==> src/rtl/picobello_pkg.sv <==
// Shared types for the picobello mesh link: isolation FSM states and default FIFO depth.
package picobello_pkg;

    typedef enum logic [1:0] {
        ACTIVE   = 2'd0,
        DRAIN    = 2'd1,
        ISOLATED = 2'd2
    } mesh_link_state_e;

    localparam int unsigned MeshLinkDepth = 2;

endpackage

==> src/rtl/picobello_link_fifo.sv <==
// Single-channel flit FIFO without fall-through; pointers wrap modulo Depth (any Depth >= 1).
module picobello_link_fifo #(
    parameter int unsigned FlitWidth = 64,
    parameter int unsigned Depth     = 2
) (
    input  logic                 clk_i,
    input  logic                 rst_ni,
    input  logic                 push_i,
    input  logic [FlitWidth-1:0] data_i,
    input  logic                 pop_i,
    output logic                 full_o,
    output logic                 empty_o,
    output logic [FlitWidth-1:0] data_o
);

    localparam int unsigned PtrW = (Depth > 1) ? $clog2(Depth) : 1;
    localparam int unsigned CntW = $clog2(Depth + 1);
    localparam logic [PtrW-1:0] LastPtr  = PtrW'(Depth - 1);
    localparam logic [CntW-1:0] DepthCnt = CntW'(Depth);

    logic [FlitWidth-1:0] r_mem [Depth];
    logic [PtrW-1:0]      r_wptr;
    logic [PtrW-1:0]      r_rptr;
    logic [CntW-1:0]      r_cnt;
    logic                 w_push;
    logic                 w_pop;

    assign full_o  = (r_cnt == DepthCnt);
    assign empty_o = (r_cnt == {CntW{1'b0}});
    assign w_push  = push_i & ~full_o;
    assign w_pop   = pop_i & ~empty_o;
    assign data_o  = r_mem[r_rptr];

    // Storage array; cleared on reset so an idle egress shows zero data.
    always_ff @(posedge clk_i or negedge rst_ni) begin
        if (!rst_ni) begin
            for (int i = 0; i < int'(Depth); i++) begin
                r_mem[i] <= {FlitWidth{1'b0}};
            end
        end else if (w_push) begin
            r_mem[r_wptr] <= data_i;
        end
    end

    // Pointers and occupancy; simultaneous push and pop leaves occupancy unchanged.
    always_ff @(posedge clk_i or negedge rst_ni) begin
        if (!rst_ni) begin
            r_wptr <= {PtrW{1'b0}};
            r_rptr <= {PtrW{1'b0}};
            r_cnt  <= {CntW{1'b0}};
        end else begin
            if (w_push) begin
                r_wptr <= (r_wptr == LastPtr) ? {PtrW{1'b0}} : r_wptr + PtrW'(1);
            end
            if (w_pop) begin
                r_rptr <= (r_rptr == LastPtr) ? {PtrW{1'b0}} : r_rptr + PtrW'(1);
            end
            case ({w_push, w_pop})
                2'b10:   r_cnt <= r_cnt + CntW'(1);
                2'b01:   r_cnt <= r_cnt - CntW'(1);
                default: r_cnt <= r_cnt;
            endcase
        end
    end

endmodule

==> src/rtl/picobello_mesh_link.sv <==
// Buffered multi-channel mesh link with drain-then-fence isolation FSM.
// Optional egress flit counters are built when PB_MESH_LINK_PERF_EN is defined.
module picobello_mesh_link
    import picobello_pkg::*;
#(
    parameter int unsigned NumChannels = 3,
    parameter int unsigned FlitWidth   = 64,
    parameter int unsigned Depth       = 2,
    parameter int unsigned CntWidth    = 32
) (
    input  logic                                  clk_i,
    input  logic                                  rst_ni,
    input  logic [NumChannels-1:0]                in_valid_i,
    output logic [NumChannels-1:0]                in_ready_o,
    input  logic [NumChannels-1:0][FlitWidth-1:0] in_data_i,
    output logic [NumChannels-1:0]                out_valid_o,
    input  logic [NumChannels-1:0]                out_ready_i,
    output logic [NumChannels-1:0][FlitWidth-1:0] out_data_o,
    input  logic                                  isolate_req_i,
    output logic                                  isolate_ack_o,
    output logic                                  busy_o,
    input  logic                                  perf_clear_i,
    output logic [NumChannels-1:0][CntWidth-1:0]  perf_cnt_o
);

    mesh_link_state_e        r_state;
    mesh_link_state_e        w_state_next;
    logic [NumChannels-1:0]  w_full;
    logic [NumChannels-1:0]  w_empty;
    logic [NumChannels-1:0]  w_push;
    logic [NumChannels-1:0]  w_pop;

    assign in_ready_o    = ~w_full & {NumChannels{r_state == ACTIVE}};
    assign out_valid_o   = ~w_empty;
    assign w_push        = in_valid_i & in_ready_o;
    assign w_pop         = out_valid_o & out_ready_i;
    assign busy_o        = |(~w_empty);
    assign isolate_ack_o = (r_state == ISOLATED);

    for (genvar c = 0; c < int'(NumChannels); c++) begin : g_chan
        picobello_link_fifo #(
            .FlitWidth (FlitWidth),
            .Depth     (Depth)
        ) u_fifo (
            .clk_i   (clk_i),
            .rst_ni  (rst_ni),
            .push_i  (w_push[c]),
            .data_i  (in_data_i[c]),
            .pop_i   (w_pop[c]),
            .full_o  (w_full[c]),
            .empty_o (w_empty[c]),
            .data_o  (out_data_o[c])
        );
    end

    // Isolation state register.
    always_ff @(posedge clk_i or negedge rst_ni) begin
        if (!rst_ni) begin
            r_state <= ACTIVE;
        end else begin
            r_state <= w_state_next;
        end
    end

    // Isolation next-state: drain completes on registered empty flags; a dropped request aborts.
    always_comb begin
        w_state_next = r_state;
        case (r_state)
            ACTIVE: begin
                if (isolate_req_i) begin
                    w_state_next = DRAIN;
                end else begin
                    w_state_next = ACTIVE;
                end
            end
            DRAIN: begin
                if (!isolate_req_i) begin
                    w_state_next = ACTIVE;
                end else if (&w_empty) begin
                    w_state_next = ISOLATED;
                end else begin
                    w_state_next = DRAIN;
                end
            end
            ISOLATED: begin
                if (!isolate_req_i) begin
                    w_state_next = ACTIVE;
                end else begin
                    w_state_next = ISOLATED;
                end
            end
            default: w_state_next = ACTIVE;
        endcase
    end

`ifdef PB_MESH_LINK_PERF_EN
    localparam logic [CntWidth-1:0] CntMax = {CntWidth{1'b1}};

    logic [NumChannels-1:0][CntWidth-1:0] r_perf_cnt;

    // Saturating egress handshake counters; clear wins over increment.
    always_ff @(posedge clk_i or negedge rst_ni) begin
        if (!rst_ni) begin
            r_perf_cnt <= '0;
        end else begin
            for (int c = 0; c < int'(NumChannels); c++) begin
                if (perf_clear_i) begin
                    r_perf_cnt[c] <= {CntWidth{1'b0}};
                end else if (w_pop[c] && (r_perf_cnt[c] != CntMax)) begin
                    r_perf_cnt[c] <= r_perf_cnt[c] + CntWidth'(1);
                end
            end
        end
    end

    assign perf_cnt_o = r_perf_cnt;
`else
    logic w_unused_perf_clear;

    assign w_unused_perf_clear = perf_clear_i;
    assign perf_cnt_o          = '0;
`endif

endmodule
==> config.mk <==
export PLATFORM = ihp-sg13g2
export DESIGN_NAME = picobello_mesh_link
export DESIGN_NICKNAME = d
export VERILOG_FILES = /design/src/rtl/picobello_pkg.sv /design/src/rtl/picobello_link_fifo.sv /design/src/rtl/picobello_mesh_link.sv
export SDC_FILE = /design/constraint.sdc
export NUM_CORES = 1
export LEC_CHECK = 0
export BUFFER_PORTS_ARGS = -buffer_cell sg13g2_buf_2
export CAP_MARGIN = 20
export CORE_MARGIN = 30
export CORE_UTILIZATION = 45
export CTS_CLUSTER_DIAMETER = 50
export DETAILED_ROUTE_END_ITERATION = 10
export PLACE_DENSITY = 0.74
export SETUP_SLACK_MARGIN = 0.1
export SYNTH_ARGS = -nofsm -noshare
export SYNTH_HDL_FRONTEND = slang
export SYNTH_HIERARCHICAL = 1
export SYNTH_SLANG_ARGS = --single-unit
==> constraint.sdc <==
create_clock -name clk_i -period 1.5 [get_ports clk_i]
set_clock_uncertainty 0.05 [all_clocks]
set_input_delay 0.075 -clock clk_i [delete_from_list [all_inputs] [get_ports clk_i]]
set_output_delay 0.075 -clock clk_i [all_outputs]
set_load 0.02 [all_outputs]
==> out/metrics.csv, run 1 <==
metric;value;unit
Synth Register Bits;398;
fmax;713;MHz
final worst slack;0.0972;ns
CTS tree;done;
Root Buffer;buf_8;
Rel. slew slack;0.902;
initial DRC count;499;
status;finished with violations;
DP Worst Slack;0.0326;ns
synth warn;6;
final hold violations;0;
Synth Cell Area;33200;µm²
RSZ-0062 raised after global routing;yes;
pins over their fanout limit;1;
global-route wire length before repair;114;mm
gr busiest metal;Metal2;
routability congestion estimate;0.616;
first drt pass iteration count;4;
sequential share of the synthesized area;0.588;
critical path fanouts, max;8;
Worst EP arrival;1.63;ns
WP buf/inv;3;
Worst path slowest cell;and3_2;
Core Rows;71;
fraction of layout cells with a size suffix above 1;0.308;
Metal4 Track Usage GR;0.00110;
Setup CP Type;reg2reg;
I/O Buffers;400;
Worst Setup Start Kind;register;
clock buffer count from CTS;80;
leakage dissipation;2210;nW
Clk Latency, worst-skew pair;0.40;ns
failing checks;fanout limit;
area of the core;72800;µm²
Peak supply drop;21.9;mV
crit path time final;1.40;ns
Detailed Place HPWL;58.0;mm
delay-heaviest family, CP;simple AND/OR/NAND/NOR gates;
Max Transition Viols Final;0;
wire per inst;38.0;µm
ANT cells;0;
Nets;2273;
crit-path cells;nand2b_2 -> inv_2 -> nor3_2 -> and2_2 -> and3_2 -> buf_8 -> buf_1 -> mux2_1;
Synth cell types;23;
number of global-route vias before repair;13700;
DIE AREA;110000;µm²
Critical Path RT;1.73;ns
Metal3 Track Usage GR;0.147;
Critical Path Sink Type;register;
GRT Util Overall;0.0907;
Max H-tree Level;4;
vias per inst;5.89;
Starting Density;0.456;
pwr dens;1180;nW/µm²
initial antenna violation count;0;
Sink Count;398;
io pins;498;
via count;12400;
Tapcell Cnt;0;
Global Route Metal2 Usage;0.222;
Area Overhead vs Synth;37.8;%
die width;332;µm
mean cell area of the mapped netlist;27.1;µm²
Clock transition at path regs;0.02;ns
DR DRC count;0;
pin count of the biggest net entering global routing;17;
HP Class;in2reg;
maximum root-to-sink buffer count;3;
drt total wl;79.9;mm
Final Cycle Share;0.935;
synthesized instance count;1226;
grt total ovfl;0;
Die Y;332;µm
slowest stage delay, CP;0.24;ns
Final ANT Viol Nets;0;
max-cap check violation count;0;
count of endpoints failing setup in the final report;0;
actual slew at the worst max-slew pin;0.245;ns
setup TNS;0;ns
fin util;0.628;
==> stage by stage <==
step | power (mW) | cells | hold WS, ns | cell area (µm²)
finish | 54.0 | 2104 | 0.0569 | 45700
global route | 55.9 | 2104 | 0.0218 | 45700
CTS | 53.3 | 2065 | 0.0169 | 44900
detailed placement | 40.1 | 1747 | 0.223 | 37300
global placement | 39.7 | 1747 | 0.208 | 37300
floorplan | 34.4 | 1321 | 0.122 | 33900
==> sequential cells by signal, indices dropped and copies added, names as in the netlist <==
register,flops
g_chan.u_fifo/r_mem,384
g_chan.u_fifo/r_cnt,6
g_chan.u_fifo/r_rptr,3
g_chan.u_fifo/r_wptr,3
r_state,2
==> worst min-delay path, stage by stage <==
cell	delay, ns
buf_2	0.07
and2_2	0.10
buf_1	0.12
nand2_1	0.06
xnor2_1	0.05
==> cell usage in the layout, fill, tap and decap left out, drive strengths merged <==
master and instances:
a21oi 9, and2 7, and3 3, buf 734
dfrbpq 398, dlygate4sd3 197, inv 29, mux2 576
nand2 3, nand2b 9, nand3 4, nand3b 5
nand4 1, nor2 6, nor2b 8, nor3 6
o21ai 7, tielo 96, xnor2 6
==> synthesized netlist by cell type <==
cell type,instances,area (µm²)
nand4_1,1,10.9
nor3_2,6,98.0
nand3b_1,5,63.5
nor2_1,6,43.5
inv_2,3,21.8
and3_2,3,38.1
nor2b_1,8,72.6
nand3_1,4,36.3
buf_2,24,218
xnor2_1,6,87.1
buf_16,18,816
and2_1,7,63.5
dfrbpq_1,398,19500
o21ai_1,7,63.5
nand2_1,3,21.8
inv_1,6,32.7
nand2b_1,6,54.4
tielo,1,7.26
nand2b_2,3,43.5
a21oi_1,9,81.6
buf_8,27,637
buf_1,99,719
mux2_1,576,10500
==> path summary, 6_finish.rpt <==
path,from,end,slack [ns],cells past startpoint
max,g_chan[2].u_fifo/r_cnt[0],g_chan[2].u_fifo/r_mem[53],0.1,8
min,in_valid_i[2],g_chan[2].u_fifo/r_wptr,0.06,5
max reg2reg,g_chan[2].u_fifo/r_cnt[0],g_chan[2].u_fifo/r_mem[53],0.1,8
min reg2reg,g_chan[2].u_fifo/r_wptr,g_chan[2].u_fifo/r_wptr,0.25,1
max in group asynchronous,rst_ni,g_chan[0].u_fifo/r_mem[4],0.52,5
min in group asynchronous,rst_ni,g_chan[0].u_fifo/r_mem[53],0.24,2
==> power by group <==
group | internal (mW) | switching [mW]
sequential | 21.7 | 1.91
combinational | 9.77 | 8.03
clock | 8.82 | 3.71
==> layer usage <==
layer	vias to the layer above	wire, µm
Metal1	6223	-
Metal4	2	1140
Metal5	-	32
Metal2	6004	43100
Metal3	172	35600
==> logic make-up after synthesis <==
kind of cell / synth area share
mux: 0.315
flops: 0.588
buf+inv: 0.0737
simple gates: 0.0165
compound gates: 0.00437
xor+xnor: 0.00262
other cells: 0.000219
==> timing repair <==
action	4_1_cts	5_1_grt
pin swaps	2	10
hold buffers	197	0
endpoints found under the hold margin	401	0
setup buffers	6	39
endpoints found under the setup margin	267	321
gates cloned	0	0
gates resized for setup	31	68
==> cell type report <==
class	instances	area (µm²)
clock inverter	20	151
inverter	9	70.8
timing repair buffer	836	9940
multi-input combinational	650	11200
sequential	398	19500
fill	3088	27100
tie	96	697
clock buffer	95	4110
(Power assumes the default switching activity.)
==> run 2: changes to the inputs <==
- GPL_TIMING_DRIVEN: default -> 0
- clock period: 1.5 -> 1.6 ns (I/O delays scaled with it)
==> run 2 against run 1 <==
  * The run ends with fanout limit, setup timing unresolved
  * Sequential share of layout area decreased by 3.5 points
  * Combinational power grew 11%
  * Design area rose by 9.0%
  * Global-route usage grew 0.72 points
  * Flip-flop and latch count is the same
  * Sequential power is 6% lower
  * Core utilization rose by 5.7 points
  * Critical path depth grew 7
  * Largest cell class unchanged
==> out/metrics.csv, run 2 (same netlist as run 1, synthesis figures left out) <==
metric;value;unit;change
number of global-route vias before repair;14500;;was 13,700
FF-to-FF Start;g_chan[0].u_fifo/r_cnt[0];;was g_chan[2].u_fifo/r_cnt[0]
R2R Path End;g_chan[0].u_fifo/r_mem[22];;was g_chan[2].u_fifo/r_mem[53]
maximum root-to-sink buffer count;3;;unchanged
Setup CP Type;reg2out;;was reg2reg
fmax;525;MHz;
Critical Path Sink Type;primary output;;was register
Worst EP arrival;1.78;ns;was 1.63 ns
ANT cells;0;;unchanged
initial antenna violation count;0;;unchanged
Critical Path RT;1.47;ns;was 1.73 ns
I/O Buffers;400;;unchanged
vias per inst;5.87;;was 5.89
critical path fanouts, max;2;;was 8
fraction of layout cells with a size suffix above 1;0.313;;was 0.308
area of the multi-input gates;11200;µm²;about the same
first drt pass iteration count;4;;unchanged
die width;332;µm;unchanged
worst min-delay path startpoint;in_valid_i[0];;was in_valid_i[2]
Final Non-Filler Cells;2246;;was 2,104
routability congestion estimate;0.613;;was 0.616
DP Area;38400;µm²;was 37,300 µm²
HP Class;in2reg;;unchanged
Max Transition Viols Final;0;;unchanged
GRT Util Overall;0.0979;;was 0.0907
clock buffer count from CTS;80;;unchanged
Worst Setup Start Kind;register;;unchanged
final hold violations;0;;unchanged
Final Cycle Share;1.19;;
Final ANT Viol Nets;0;;unchanged
final design area excluding fillers;49800;µm²;was 45,700 µm²
Root Buffer;buf_8;;unchanged
Metal2 WL;48.4;mm;was 43.1 mm
Worst R2R Path Depth;14;;was 8
dpl cells;1852;;was 1,747
Filler cells;2784;;was 3,088
CTS tree;done;;unchanged
Metal3 wire length;38.8;mm;was 35.6 mm
Die Y;332;µm;unchanged
Hold Path Stages;6;;was 5
count of endpoints failing setup in the final report;115;;was 0
Core Rows;71;;unchanged
total power;53.4;mW;was 54.0 mW
Largest register FFs;384;;unchanged
Peak supply drop;18.1;mV;was 21.9 mV
initial DRC count;580;;was 499
final worst slack;-0.306;ns;was 0.0972 ns
Hold EP;g_chan[0].u_fifo/r_wptr;;was g_chan[2].u_fifo/r_wptr
max-cap check violation count;0;;unchanged
Largest regs;g_chan.u_fifo/r_mem (384), g_chan.u_fifo/r_cnt (6);;unchanged
Nets;2419;;was 2,273
RSZ-0062 raised after global routing;yes;;unchanged
actual slew at the worst max-slew pin;0.290;ns;was 0.245 ns
pin count of the biggest net entering global routing;17;;unchanged
leakage dissipation;2080;nW;was 2210 nW
failing checks;fanout limit, setup timing;;was fanout limit
DR DRC count;0;;unchanged
most frequent cells in the layout;mux2_1 (572), buf_2 (406), dfrbpq_1 (395);;was mux2_1 (575), buf_2 (421), dfrbpq_1 (394)
via count;13200;;was 12,400
Clk Latency, worst-skew pair;0.40;ns;about the same
leading cell type in the layout, fill and taps excluded;mux2_1;;unchanged
crit path time final;1.91;ns;
grt total ovfl;0;;unchanged
io pins;498;;unchanged
Area Overhead vs Synth;50.2;%;was 37.8%
Clock transition at path regs;0.02;ns;about the same
Sink Count;398;;unchanged
pins over their fanout limit;1;;unchanged
area of the core;72800;µm²;unchanged
largest reg by FF count;g_chan.u_fifo/r_mem;;unchanged
status;finished with violations;;unchanged
sequential cell area;19500;µm²;about the same
R2R setup slack;-0.09;ns;was 0.1 ns
global-route wire length before repair;122;mm;was 114 mm
wire per inst;39.7;µm;was 38.0 µm
Tapcell Cnt;0;;unchanged
Metal4 Wirelength;1.84;mm;was 1.14 mm
drt total wl;89.1;mm;was 79.9 mm
DIE AREA;110000;µm²;unchanged
Rel. slew slack;0.884;;was 0.902
Starting Density;0.456;;unchanged
pwr dens;1070;nW/µm²;was 1180 nW/µm²
Max H-tree Level;4;;unchanged
Detailed Place HPWL;62.5;mm;was 58.0 mm
run 2: cell count changes in the layout (fill, tap and decap cells not counted), moves of 9 or more:
cell | before | now
buf_2 | 421 | 406
buf_8 | 61 | 70
buf_1 | 130 | 213
buf_4 | 29 | 15
buf_16 | 93 | 174
run 2: routing by layer:
layer,part of all wire,vias up,GRT usage
Metal4,0.021,0,0.000950
Metal1,-,6524,-
Metal2,0.54,6451,0.240
Metal5,0,-,0
Metal3,0.44,202,0.158
run 2: worst max path at each step:
stage	cells past startpoint	startpoint	endpoint	slack [ns]
2_1_floorplan	11	g_chan[0].u_fifo/r_cnt[0]	g_chan[0].u_fifo/r_mem[100]	0.16
3_3_place_gp	1	rst_ni	g_chan[2].u_fifo/r_mem[4]	-3.53
3_5_place_dp	13	g_chan[0].u_fifo/r_cnt[0]	g_chan[0].u_fifo/r_mem[113]	-0.93
4_1_cts	15	g_chan[0].u_fifo/r_cnt[0]	in_ready_o[0]	-0.29
5_1_grt	15	g_chan[0].u_fifo/r_cnt[0]	in_ready_o[0]	-0.46
6_report	15	g_chan[0].u_fifo/r_cnt[0]	in_ready_o[0]	-0.31
run 2: repair_timing:
action,CTS,global route
setup endpoints to repair,523,437
resized for setup,228,118
hold buffers,196,0
setup buffers,42,45
pin swaps,9,1
hold endpoints to repair,395,0
run 2: stage by stage:
| step | hold WS (ns) | setup TNS, ns | util | worst slack [ns] |
|---|---|---|---|---|
| detailed placement | 0.221 | -215.86 | 0.528 | -0.930 |
| global route | 0.0725 | -20.92 | 0.685 | -0.464 |
| finish | 0.0928 | -7.40 | 0.685 | -0.306 |
| floorplan | 0.127 | 0 | - | 0.157 |
| CTS | 0.0528 | -5.07 | 0.660 | -0.290 |
| global placement | 0.213 | -1328.86 | 0.515 | -3.53 |
run 2: layout make-up:
type | instances | area share
flip-flops and latches | 398 | 0.391
multi-input cells | 650 | 0.225
inverters | 9 | 0.00149
repair buffers | 814 | 0.226
plain buffers | 168 | 0.0593
clock buffers | 92 | 0.0798
clock inverters | 19 | 0.00277
tie cells | 96 | 0.0140
run 2: worst max-delay path, cell delays in order, from the launching register on:
cell and delay [ns]:
dfrbpq_2 0.18, buf_8 0.07, nand2b_2 0.09, inv_4 0.04, nor3_2 0.14, buf_1 0.12
buf_1 0.07, buf_1 0.06, buf_1 0.07, buf_1 0.07, buf_2 0.08, buf_2 0.08
buf_1 0.07, buf_1 0.06, buf_2 0.09, buf_8 0.08
run 2: power breakdown:
group / switching, mW / internal (mW) / total, mW
logic: 8.39 / 11.3 / 19.7
registers: 1.79 / 20.3 / 22.1
clock network: 3.52 / 8.00 / 11.5
total: 13.7 / 39.7 / 53.4
